`src/rtl/mul_pkg.sv`:
```
// Shared encodings for the sequential 8086-style MUL/IMUL unit.
package mul_pkg;

    typedef enum logic [1:0] {
        IDLE = 2'd0,
        PROD = 2'd1,
        FIX  = 2'd2,
        DONE = 2'd3
    } state_t;

    localparam logic [1:0] STEP_LL = 2'd0;
    localparam logic [1:0] STEP_LH = 2'd1;
    localparam logic [1:0] STEP_HL = 2'd2;
    localparam logic [1:0] STEP_HH = 2'd3;

    localparam int BYTE_STEPS = 1;
    localparam int WORD_STEPS = 4;

    // Two's complement magnitude; 0x8000 stays 0x8000 as an unsigned value.
    function automatic logic [15:0] mag16(input logic [15:0] v, input logic neg);
        return neg ? (~v + 16'd1) : v;
    endfunction

endpackage

```
`src/rtl/multiplier.sv`:
```
// 8x8 unsigned combinational multiplier built from shifted partial sums.
module multiplier (
    input  logic [7:0]  a,
    input  logic [7:0]  b,
    output logic [15:0] p
);

    always_comb begin
        p = 16'd0;
        for (int i = 0; i < 8; i++) begin
            if (b[i]) p = p + ({8'd0, a} << i);
        end
    end

endmodule

```
`src/rtl/mul_sequencer.sv`:
```
// Sequential MUL/IMUL: one 8x8 partial product per cycle, then sign fix and CF/OF.
module mul_sequencer
    import mul_pkg::*;
(
    input  logic        clk,
    input  logic        reset,
    input  logic        start,
    input  logic        byte_mode,
    input  logic        signed_mode,
    input  logic [15:0] op_a,
    input  logic [15:0] op_b,
    output logic        busy,
    output logic        done,
    output logic [31:0] result,
    output logic        cf_of
);

    state_t      state_q, state_d;
    logic [31:0] acc_q, acc_d;
    logic [1:0]  step_q, step_d;
    logic [15:0] mag_a_q, mag_a_d;
    logic [15:0] mag_b_q, mag_b_d;
    logic        byte_q, byte_d;
    logic        signed_q, signed_d;
    logic        sign_q, sign_d;
    logic [31:0] result_q, result_d;
    logic        cf_q, cf_d;

    logic        neg_a, neg_b;
    logic [15:0] ext_a, ext_b;
    logic [7:0]  mul_a, mul_b;
    logic [15:0] pp;
    logic [31:0] pp_shift;
    logic        last_step;
    logic        negate;
    logic [31:0] fix_w;
    logic [15:0] fix_b;

    multiplier u_multiplier (
        .a (mul_a),
        .b (mul_b),
        .p (pp)
    );

    // Byte operands are sign/zero-extended so one 16-bit magnitude path serves both modes.
    assign neg_a = signed_mode & (byte_mode ? op_a[7] : op_a[15]);
    assign neg_b = signed_mode & (byte_mode ? op_b[7] : op_b[15]);
    assign ext_a = byte_mode ? {{8{neg_a}}, op_a[7:0]} : op_a;
    assign ext_b = byte_mode ? {{8{neg_b}}, op_b[7:0]} : op_b;

    assign mul_a = step_q[1] ? mag_a_q[15:8] : mag_a_q[7:0];
    assign mul_b = step_q[0] ? mag_b_q[15:8] : mag_b_q[7:0];

    always_comb begin
        pp_shift = {16'd0, pp};
        case (step_q)
            STEP_LL:          pp_shift = {16'd0, pp};
            STEP_LH, STEP_HL: pp_shift = {8'd0, pp, 8'd0};
            STEP_HH:          pp_shift = {pp, 16'd0};
            default:          pp_shift = {16'd0, pp};
        endcase
    end

    assign last_step = (step_q == (byte_q ? 2'(BYTE_STEPS - 1) : 2'(WORD_STEPS - 1)));
    assign negate    = signed_q & sign_q;
    assign fix_w     = negate ? (~acc_q + 32'd1) : acc_q;
    assign fix_b     = negate ? (~acc_q[15:0] + 16'd1) : acc_q[15:0];

    always_comb begin
        state_d  = state_q;
        acc_d    = acc_q;
        step_d   = step_q;
        mag_a_d  = mag_a_q;
        mag_b_d  = mag_b_q;
        byte_d   = byte_q;
        signed_d = signed_q;
        sign_d   = sign_q;
        result_d = result_q;
        cf_d     = cf_q;
        case (state_q)
            IDLE: begin
                if (start) begin
                    byte_d   = byte_mode;
                    signed_d = signed_mode;
                    mag_a_d  = mag16(ext_a, neg_a);
                    mag_b_d  = mag16(ext_b, neg_b);
                    sign_d   = neg_a ^ neg_b;
                    acc_d    = 32'd0;
                    step_d   = STEP_LL;
                    state_d  = PROD;
                end
            end
            PROD: begin
                acc_d  = acc_q + pp_shift;
                step_d = step_q + 2'd1;
                if (last_step) state_d = FIX;
            end
            FIX: begin
                if (byte_q) begin
                    result_d = {16'd0, fix_b};
                    cf_d     = signed_q ? (fix_b[15:8] != {8{fix_b[7]}}) : (|fix_b[15:8]);
                end else begin
                    result_d = fix_w;
                    cf_d     = signed_q ? (fix_w[31:16] != {16{fix_w[15]}}) : (|fix_w[31:16]);
                end
                state_d = DONE;
            end
            DONE:    state_d = IDLE;
            default: state_d = IDLE;
        endcase
    end

    always_ff @(posedge clk) begin
        if (reset) begin
            state_q  <= IDLE;
            acc_q    <= 32'd0;
            step_q   <= 2'd0;
            mag_a_q  <= 16'd0;
            mag_b_q  <= 16'd0;
            byte_q   <= 1'b0;
            signed_q <= 1'b0;
            sign_q   <= 1'b0;
            result_q <= 32'd0;
            cf_q     <= 1'b0;
        end else begin
            state_q  <= state_d;
            acc_q    <= acc_d;
            step_q   <= step_d;
            mag_a_q  <= mag_a_d;
            mag_b_q  <= mag_b_d;
            byte_q   <= byte_d;
            signed_q <= signed_d;
            sign_q   <= sign_d;
            result_q <= result_d;
            cf_q     <= cf_d;
        end
    end

    assign busy   = (state_q != IDLE);
    assign done   = (state_q == DONE);
    assign result = result_q;
    assign cf_of  = cf_q;

endmodule

```
`config.mk`:
```
export PLATFORM = asap7
export DESIGN_NAME = mul_sequencer
export DESIGN_NICKNAME = d
export VERILOG_FILES = /design/src/rtl/mul_pkg.sv /design/src/rtl/multiplier.sv /design/src/rtl/mul_sequencer.sv
export SDC_FILE = /design/constraint.sdc
export NUM_CORES = 1
export LEC_CHECK = 0
export ABC_AREA = 1
export BUFFER_PORTS_ARGS = -buffer_cell BUFx2_ASAP7_75t_R
export CAP_MARGIN = 20
export CELL_PAD_IN_SITES_DETAIL_PLACEMENT = 1
export CELL_PAD_IN_SITES_GLOBAL_PLACEMENT = 1
export CORE_AREA = 1 1 22.3 22.5
export CORNER = TC
export CTS_BUF_LIST = BUFx8_ASAP7_75t_R
export CTS_CLUSTER_SIZE = 24
export DETAILED_ROUTE_END_ITERATION = 10
export DIE_AREA = 0 0 23.3 23.5
export GPL_ROUTABILITY_DRIVEN = 0
export MAX_ROUTING_LAYER = M5
export PLACE_DENSITY = 0.81
export SLEW_MARGIN = 30
export SYNTH_ARGS = -nofsm -noshare
export SYNTH_HDL_FRONTEND = slang
export SYNTH_HIERARCHICAL = 1
export SYNTH_MINIMUM_KEEP_SIZE = 0
export SYNTH_SLANG_ARGS = --single-unit
```
`constraint.sdc`:
```
# times in ps, capacitances in fF
create_clock -name clk -period 1610 [get_ports clk]
set_input_delay 241.5 -clock clk [delete_from_list [all_inputs] [get_ports clk]]
set_output_delay 241.5 -clock clk [all_outputs]
set_load 2 [all_outputs]
```
==> results by group, run 1 <==
Global route
  • Routing usage on M2: 23.4%
  • GR Util M3: 22.2%
  • Remaining Overflow, GRT: 0
  • GRT Total Usage: 13.1%
  • GRT M4 Usage: 1.54%
  • Vias in the first global route: 13.7k
  • Largest net degree at the start of global routing: 46
  • Global routing's busiest layer: M2
  • First-pass GRT wire length: 7.08 mm

Drt
  • Iteration count of the initial detailed-routing pass: 4
  • WL M2: 1.77 mm
  • Total number of vias: 14.3k
  • Drt initial violations: 222
  • DR WL M4: 302 um
  • Routed WL: 4.57 mm
  • M3 WL post-DR: 2.42 mm
  • Via-to-Cell Ratio: 7.34
  • Avg WL per Cell: 2.34 um
  • Routed Antenna Nets: 0
  • # DRC: 0

Setup path
  • Slowest stage cell, crit path: DFFHQNx1
  • Critical Path RT: 1661 ps
  • Startpoint types: flip-flop
  • Setup crit end kind: flip-flop
  • Delay of the slowest cell on the worst path: 64 ps
  • Crit path top cell by count: FAx1
  • Worst-path maximum fanout: 9
  • Critical path class: flip-flop to flip-flop
  • Critical path arrival: 1635 ps

Placement
  • IO Port Bufs: 71
  • Post-DP HPWL: 3.79 mm
  • Pre-CTS setup slack: -18.8 ps

Synthesis
  • Netlist cell types: 36
  • Synth warnings: 33
  • Yosys top cell area share: 16.2%
  • Top_reg_cell synth: DFFHQNx1
  • Mapped Area: 188 um2
  • Avg Cell Area, Syn: 0.108 um2
  • Sequential area share after synthesis: 16.2%
  • Yosys top cell by area: DFFHQNx1
  • Synth Instances: 1731
  • Fraction of registers with async set/reset: 0%
  • Largest cells by area after synthesis: DFFHQNx1, AOI21x1, NAND2x1, OAI21x1, NOR2x1
  • Syn_nets: 1802
  • Seq cells post-synth: 104

Timing
  • Setup violators final: 0
  • Final min period: 1584 ps
  • Final worst slack: 26.0 ps
  • Final period util: 98.4%
  • Final Max Tran Viols: 0
  • Slew headroom: 35.4%
  • Worst-Margin Slew: 207 ps
  • RSZ-0062 raised after global routing: true
  • Setup Skew: 4.90 ps
  • Final setup TNS: 0 ps
  • FMAX: 631 MHz
  • Fin. Hold Viols: 0

Floorplan
  • Die area: 548 um2
  • Starting Density: 41.4%
  • Height of the die: 23.5 um
  • # IOs: 72
  • Die X-Extent: 23.3 um
  • FP Rows: 79
  • Core region area: 453 um2

Clocking
  • Worst-Skew Late Latency: 60 ps
  • Worst-path clk slew: 22 ps
  • CTS buffer count: 9
  • H-Tree Level Count: 3
  • CTS tree: done
  • Root buffer cell: BUFx8
  • Sink Count: 104
  • Post-cts hold buffer count: 0
  • Maximum buffer depth of the clock tree: 2

Cells and area
  • Final #Nets: 1862
  • Syn-to-layout area delta: 6.69%
  • Final Util: 44.2%
  • Fillers: 3151
  • Share of cells above drive strength 1: 26.9%
  • N_diodes: 0

Power
  • Leak pwr: 183 nW
  • Tot Pwr: 0.502 mW
  • Peak VDD IR: 1.05 mV
  • Power Density: 2510 nW/um2

Run
  • Maximum capacitance violations: 0

Outcome
  • Run status: finished clean

Min path
  • Worst Hold Class: flip-flop to flip-flop
layout by cell type, fill, tap and decap left out, drive strengths merged:
cell	count
AOI21	180
FA	34
MAJ	1
NAND3	22
AOI22	2
CKINVDC	2
AO22	12
OAI22	3
NOR3	19
XNOR2	8
AO32	5
OAI21	131
AND2	110
OR2	9
NOR2	182
DFFHQN	104
NAND2	185
INV	289
XOR2	97
AND3	23
AOI211	6
OA21	47
AO21	145
AND4	6
OA22	1
OR3	30
OA211	8
BUF	135
routing by layer:
metal | share of wire (%) | up-vias
M7 | 0 | -
M6 | 0 | 0
M5 | 1.5 | 0
M4 | 6.6 | 67
M3 | 53 | 555
M2 | 39 | 8144
M1 | - | 5572
critical path: cells and delay by family, from the launching register on:
family                     cells  cell delay, ps
DFF                            1              64
and+or+nand+nor               16             326
adders and majority gates     16             615
AOI/OAI and AO/OA             12             311
xor gates and xnor gates       1              50
buffers and inverters         10             200
power by group:
| group | switching (mW) | internal [mW] | total, mW | leakage (nW) |
|---|---|---|---|---|
| clock | 0.0309 | 0.0235 | 0.0544 | 3.13 |
| sequential | 0.00899 | 0.0881 | 0.0971 | 23.1 |
| combinational | 0.214 | 0.136 | 0.350 | 157 |
flip-flops by register name, indices dropped and copies added, names as in the netlist:
| register | count |
|---|---|
| acc_q | 32 |
| byte_q | 1 |
| cf_of | 1 |
| mag_a_q | 16 |
| mag_b_q | 16 |
| result | 32 |
| sign_q | 1 |
| signed_q | 1 |
| state_q | 2 |
| step_q | 2 |
logic make-up (layout without fill, tap and decap cells):
kind of cell | Yosys count | count (layout) | synth area share, %
xor gates and xnor gates | 105 | 105 | 9.00
AOI/OAI and AO/OA | 540 | 540 | 31.4
adders and majority gates | 35 | 35 | 3.77
buffers and inverters | 361 | 426 | 10.1
and+or+nand+nor | 586 | 586 | 29.5
DFF | 104 | 104 | 16.2
final timing paths:
path / end / startpoint / slack, ps / depth (start not counted)
setup / recovery: acc_q[28]$_SDFFE_PP0P_ / step_q[1]$_SDFFE_PP0P_ / 26 / 55
setup reg to reg: acc_q[28]$_SDFFE_PP0P_ / step_q[1]$_SDFFE_PP0P_ / 26 / 55
hold reg to reg: mag_b_q[2]$_SDFFE_PP0P_ / mag_b_q[2]$_SDFFE_PP0P_ / 66 / 2
hold / removal: mag_b_q[2]$_SDFFE_PP0P_ / mag_b_q[2]$_SDFFE_PP0P_ / 66 / 2
per-stage QoR:
step                      instances  instance area (um2)  hold slack (ps)
after detailed placement       1907                  193             66.1
after CTS                      1925                  196             66.4
after floorplan                1731                  188             63.0
after global placement         1907                  193             65.2
final                          1954                  200             65.6
after global routing           1954                  200             68.1
final cells by class:
cell class	instances	area (um2)	share of cell area [%]
well taps	158	4.61	2.30
repair buffers	125	10.4	5.21
multi-input cells	1266	139	69.5
inverters	285	12.8	6.41
clock inverters	6	1.02	0.510
clock buffers	10	1.75	0.874
flip-flops and latches	104	30.3	15.2
cells in the mapped netlist (2+ instances only):
master / number
AO21x2: 7
AND3x1: 23
AOI22x1: 2
INVx1: 270
AOI21x1: 180
BUFx3: 8
AOI211x1: 6
OA21x2: 47
BUFx6f: 3
AO32x1: 5
OR3x1: 30
FAx1: 34
AO22x1: 12
NAND3x1: 22
NAND2x1: 175
NOR2x2: 8
BUFx12f: 2
XOR2x2: 94
OA211x2: 8
INVx2: 15
OAI22x1: 3
XOR2x1: 3
AND4x1: 6
NOR2x1: 174
OAI21x1: 131
OR2x2: 9
BUFx2: 62
NOR3x1: 19
DFFHQNx1: 104
NAND2x2: 10
XNOR2x2: 8
AND2x2: 110
AO21x1: 138
what timing repair did:
item,CTS,global route
endpoints found under the setup margin,18,19
pin swaps,3,59
setup buffers,2,27
gates resized for setup,2,26
cloned,0,0
Note: power is estimated with default switching activity, not from simulation.
==> inputs of run 2 (changes only) <==
- CORE_AREA: 1 1 22.3 22.5 -> 1 1 24.8 20.2
- DIE_AREA: 0 0 23.3 23.5 -> 0 0 25.8 21.2
- SLEW_MARGIN: 30 -> 20
==> results by group, run 2 (synthesis gave the netlist of run 1 again) <==
Outcome
  • Run status: finished clean

Clocking
  • Worst-Skew Late Latency: 60 ps (about the same)
  • Sink Count: 104 (unchanged)
  • Worst-path clk slew: 21 ps (-2 ps)
  • H-Tree Level Count: 3 (unchanged)
  • Post-cts hold buffer count: 0 (unchanged)
  • Root buffer cell: BUFx8
  • CTS buffer count: 9 (unchanged)
  • Maximum buffer depth of the clock tree: 2 (unchanged)
  • CTS tree: done

Placement
  • Post-DP HPWL: 3.73 mm (-1.5%)
  • Pre-CTS setup slack: -40.5 ps (-21.6 ps)
  • Cells after DPL: 1887 (-1.0%)
  • IO Port Bufs: 71 (unchanged)

Timing
  • Final min period: 1586 ps (+1.63 ps)
  • Setup violators final: 0 (unchanged)
  • Final worst slack: 24.3 ps (-1.63 ps)
  • FMAX: 631 MHz (-0.10%)
  • Worst-Margin Slew: 231 ps (+23.9 ps)
  • Setup Skew: 4.90 ps (+0.000210 ps)
  • Slew headroom: 27.9% (-7.5 points)
  • Fin. Hold Viols: 0 (unchanged)
  • RSZ-0062 raised after global routing: true
  • Final period util: 98.5% (+0.10 points)
  • Final Max Tran Viols: 0 (unchanged)

Setup path
  • Worst Reg2Reg Path Length in Cells: 54 (-1.8%)
  • R2R Path Start: step_q[1]$_SDFFE_PP0P_
  • Crit path top cell by count: FAx1
  • Critical path arrival: 1628 ps (-8 ps)
  • Startpoint types: flip-flop
  • Critical R2R Capture: acc_q[15]$_SDFFE_PP0P_
  • Worst R2R Setup Slack: 24 ps (-2 ps)
  • Critical path class: flip-flop to flip-flop
  • Critical Path RT: 1652 ps (-9 ps)
  • Worst setup startpoint: step_q[1]$_SDFFE_PP0P_
  • Slowest stage cell, crit path: DFFHQNx2
  • Delay of the slowest cell on the worst path: 82 ps (+19 ps)
  • Setup crit end kind: flip-flop
  • Worst-path maximum fanout: 8 (-1)

Floorplan
  • Starting Density: 41.8% (+0.33 points)
  • Die area: 547 um2 (-0.11%)
  • Height of the die: 21.2 um (-9.8%)
  • FP Rows: 70 (-11%)
  • Die X-Extent: 25.8 um (+11%)
  • Core region area: 449 um2 (-0.80%)
  • # IOs: 72 (unchanged)

Drt
  • Iteration count of the initial detailed-routing pass: 4 (unchanged)
  • # DRC: 0 (unchanged)
  • Total number of vias: 14.2k (-1.1%)
  • Avg WL per Cell: 2.34 um (about the same)
  • Routed WL: 4.53 mm (-0.83%)
  • Routed Antenna Nets: 0 (unchanged)
  • Drt initial violations: 240 (+8.1%)
  • Via-to-Cell Ratio: 7.33 (-0.15%)

Min path
  • Hold path startpoint: mag_a_q[5]$_SDFFE_PP0P_
  • Worst Hold Class: flip-flop to flip-flop
  • Hold path endpoint: mag_a_q[5]$_SDFFE_PP0P_
  • Hold Path Cell Cnt: 2 (unchanged)

Global route
  • GRT Total Usage: 12.8% (-0.24 points)
  • Largest net degree at the start of global routing: 59 (+28%)
  • Remaining Overflow, GRT: 0 (unchanged)
  • First-pass GRT wire length: 7.01 mm (-0.96%)
  • Vias in the first global route: 13.7k (-0.34%)

Cells and area
  • Share of cells above drive strength 1: 27.3% (+0.39 points)
  • Final #Nets: 1862 (unchanged)
  • Final Util: 44.5% (+0.28 points)
  • N_diodes: 0 (unchanged)
  • Fillers: 3089 (-2.0%)
  • Syn-to-layout area delta: 6.52%
  • Commonest non-fill, non-tap cells in the layout: INVx1, AOI21x1, NOR2x1, NAND2x1, AO21x1
  • Final Non-Filler Cells: 1936 (-0.92%)
  • Most common cell after layout, fill and taps aside: INVx1

Run
  • Maximum capacitance violations: 0 (unchanged)

Power
  • Power Density: 2520 nW/um2 (+0.31%)
  • Tot Pwr: 0.503 mW (+0.14%)
  • Leak pwr: 183 nW (-0.44%)
  • Peak VDD IR: 0.727 mV (-30%)
## run 2: changes by cell type in the layout (fill, tap and decap cells not counted), moves of 2 or more
cell     delta
INVx3       -2
INVx1       -2
NOR2x2      +2
BUFx3       +4
NAND2x1     -2
BUFx6f      -5
NOR2x1      -2
NAND2x2     +2
INVx2       +4
## run 2: layout make-up
cell class              count  area [um2]  share of cell area, %
multi-input cells        1266         139                   69.8
flip-flops and latches    104        30.3                   15.2
well taps                 140        4.08                   2.04
inverters                 285        12.9                   6.45
clock inverters             7        1.34                  0.672
repair buffers            125        10.2                   5.09
clock buffers               9        1.57                  0.788
## run 2: how the worst max path moves through the flow
stage                                        end  slack, ps
after floorplan           acc_q[18]$_SDFFE_PP0P_         -4
after global placement    acc_q[30]$_SDFFE_PP0P_         10
after detailed placement  acc_q[30]$_SDFFE_PP0P_        -40
after CTS                 acc_q[30]$_SDFFE_PP0P_          1
after global routing      acc_q[30]$_SDFFE_PP0P_        -54
final                     acc_q[15]$_SDFFE_PP0P_         24
## run 2: layer usage
layer | global-route usage, % | routed length (um) | vias to the layer above
M1 | - | - | 5571
M3 | 20.3 | 2260 | 573
M6 | - | 0 | 0
M5 | 0.996 | 46 | 0
M7 | - | 0 | -
M2 | 24.1 | 1870 | 7984
M4 | 2.11 | 360 | 56
## run 2: worst max-delay path, delay by kind of cell (launching register included)
family          cells  cell delay, ps
simple gates       13             290
compound gates     13             308
flops               1              82
xor+xnor            1              49
buf+inv            11             199
fa+ha+maj          16             632
## run 2: what timing repair did
action	CTS	global route
setup endpoints to repair	18	19
setup buffers	2	29
endpoints found under the hold margin	0	0
pin swaps	4	58
cloned	0	0
gates resized for setup	2	33
## run 2: power breakdown
group / internal (mW) / leakage (nW) / switching (mW) / total, mW
logic: 0.137 / 156 / 0.215 / 0.352
clock network: 0.0221 / 3.09 / 0.0318 / 0.0539
registers: 0.0881 / 23.2 / 0.00849 / 0.0966
## run 2: metrics by stage
stage / instance area, um2 / TNS, ps / hold WS (ps)
after floorplan: 188 / -10.1 / 63.0
after global placement: 193 / 0 / 65.4
after detailed placement: 193 / -536 / 65.8
after CTS: 196 / 0 / 65.9
after global routing: 200 / -755 / 68.8
final: 200 / 0 / 65.3
==> inputs of run 3 (changes only) <==
- PLACE_DENSITY: 0.81 -> 0.78
- clock period: 1610 -> 1930 ps (I/O delays scaled with it)
==> results by group, run 3 (synthesis gave the netlist of run 1 again) <==
Clocking
  • Maximum buffer depth of the clock tree: 2 (unchanged)
  • Sink Count: 104 (unchanged)
  • Root buffer cell: BUFx8
  • H-Tree Level Count: 3 (unchanged)
  • CTS tree: done
  • Worst-path clk slew: 23 ps (+2 ps)
  • Post-cts hold buffer count: 0 (unchanged)
  • Post_cts resized: 0 (-2)
  • Worst-Skew Late Latency: 61 ps (about the same)
  • CTS buffer count: 9 (unchanged)
  • Post-CTS Setup Bufs: 0 (-2)

Cells and area
  • Final Non-Filler Cells: 1892 (-2.3%)
  • Syn-to-layout area delta: 3.69%
  • Final instance area: 194 um2 (-2.6%)
  • Final Util: 43.3% (-1.2 points)
  • Share of cells above drive strength 1: 23.7% (-3.7 points)
  • Final #Nets: 1819 (-2.3%)
  • Commonest non-fill, non-tap cells in the layout: INVx1, AOI21x1, NAND2x1, NOR2x1, AO21x1
  • N_diodes: 0 (unchanged)
  • Most common cell after layout, fill and taps aside: INVx1

Floorplan
  • # IOs: 72 (unchanged)
  • Die X-Extent: 25.8 um (unchanged)
  • Height of the die: 21.2 um (unchanged)
  • Die area: 547 um2 (unchanged)
  • Starting Density: 41.8% (unchanged)
  • FP Rows: 70 (unchanged)
  • Core region area: 449 um2 (unchanged)

Timing
  • Final worst slack: 170 ps (+146 ps)
  • RSZ-0062 raised after global routing: false
  • FMAX: 568 MHz (-9.9%)
  • Final Max Tran Viols: 0 (unchanged)
  • Setup violators final: 0 (unchanged)
  • Hold Slack: 65.5 ps (+0.215 ps)
  • Fin. Hold Viols: 0 (unchanged)
  • Final period util: 91.2% (-7.3 points)
  • Final min period: 1760 ps (+174 ps)
  • Worst-Margin Slew: 227 ps (-4.20 ps)
  • Final setup TNS: 0 ps (unchanged)
  • Slew headroom: 29.2% (+1.3 points)
  • Setup Skew: 5.06 ps (+0.160 ps)

Setup path
  • Critical path class: flip-flop to flip-flop
  • Delay of the slowest cell on the worst path: 84 ps (+2 ps)
  • Setup crit end kind: flip-flop
  • Critical path arrival: 1807 ps (+179 ps)
  • Slowest stage cell, crit path: AOI21x1
  • Crit path top cell by count: FAx1
  • Startpoint types: flip-flop
  • Worst-path maximum fanout: 17 (+9)
  • Critical Path RT: 1977 ps (+325 ps)

Drt
  • # DRC: 0 (unchanged)
  • Avg WL per Cell: 2.43 um (+3.7%)
  • Routed WL: 4.59 mm (+1.4%)
  • Routed Antenna Nets: 0 (unchanged)
  • Via-to-Cell Ratio: 7.51 (+2.4%)
  • Drt initial violations: 207 (-14%)
  • Iteration count of the initial detailed-routing pass: 4 (unchanged)
  • Total number of vias: 14.2k (+0.11%)

Power
  • Peak VDD IR: 0.713 mV (-2.0%)
  • Power Density: 2080 nW/um2 (-17%)
  • Leak pwr: 174 nW (-4.6%)
  • Tot Pwr: 0.405 mW (-19%)

Outcome
  • Run status: finished clean

Global route
  • Remaining Overflow, GRT: 0 (unchanged)
  • Largest net degree at the start of global routing: 60 (+1.7%)
  • GRT Total Usage: 13.2% (+0.35 points)
  • First-pass GRT wire length: 7.10 mm (+1.2%)
  • Vias in the first global route: 13.4k (-1.9%)

Run
  • Maximum capacitance violations: 0 (unchanged)

Placement
  • Post-Place Cell Area: 191 um2 (-0.65%)
  • Pre-CTS setup slack: 187 ps (+227 ps)
  • Cells after DPL: 1875 (-0.64%)
  • Post-DP HPWL: 3.79 mm (+1.7%)
  • IO Port Bufs: 71 (unchanged)

Min path
  • Worst Hold Class: flip-flop to flip-flop
-- run 3: changes by cell type in the layout (fill, tap and decap cells not counted), sizes merged --
cell     change
BUF         -43
CKINVDC      -2
INV          +1
-- run 3: power breakdown --
group | internal [mW] | switching [mW]
Combinational | 0.105 | 0.175
Sequential | 0.0735 | 0.00737
Clock | 0.0180 | 0.0261
Total | 0.197 | 0.208
-- run 3: cell type report --
type                            count  area [um2]
Tap cell                          140        4.08
Sequential cell                   104        30.3
Clock buffer                        9        1.57
Timing Repair Buffer               82        6.72
Multi-Input combinational cell   1266         138
Fill cell                        3051         255
Clock inverter                      6       0.846
Inverter                          285        12.7
-- run 3: final timing paths --
check / startpoint / to / slack [ps] / cells past startpoint
setup / recovery: step_q[1]$_SDFFE_PP0P_ / acc_q[26]$_SDFFE_PP0P_ / 170 / 58
hold / removal: mag_b_q[5]$_SDFFE_PP0P_ / mag_b_q[5]$_SDFFE_PP0P_ / 66 / 2
setup reg to reg: step_q[1]$_SDFFE_PP0P_ / acc_q[26]$_SDFFE_PP0P_ / 170 / 58
hold reg to reg: mag_b_q[5]$_SDFFE_PP0P_ / mag_b_q[5]$_SDFFE_PP0P_ / 66 / 2
-- run 3: routing by layer --
| metal | share of wire [%] | GRT usage (%) | routed length (um) |
|---|---|---|---|
| M2 | 45 | 26.1 | 2050 |
| M6 | 0 | - | 0 |
| M4 | 8.1 | 2.43 | 372 |
| M3 | 46 | 19.5 | 2130 |
| M5 | 0.81 | 1.12 | 37 |
| M7 | 0 | - | 0 |
-- run 3: critical path, delay by kind of cell, from the launching register on --
kind	cells	cell delay (ps)
flip-flops	1	52
XOR/XNOR	1	38
AND/OR/NAND/NOR	13	295
AO/OA/AOI/OAI	13	371
buffers and inverters	15	325
adder cells (fa/ha/maj)	16	652
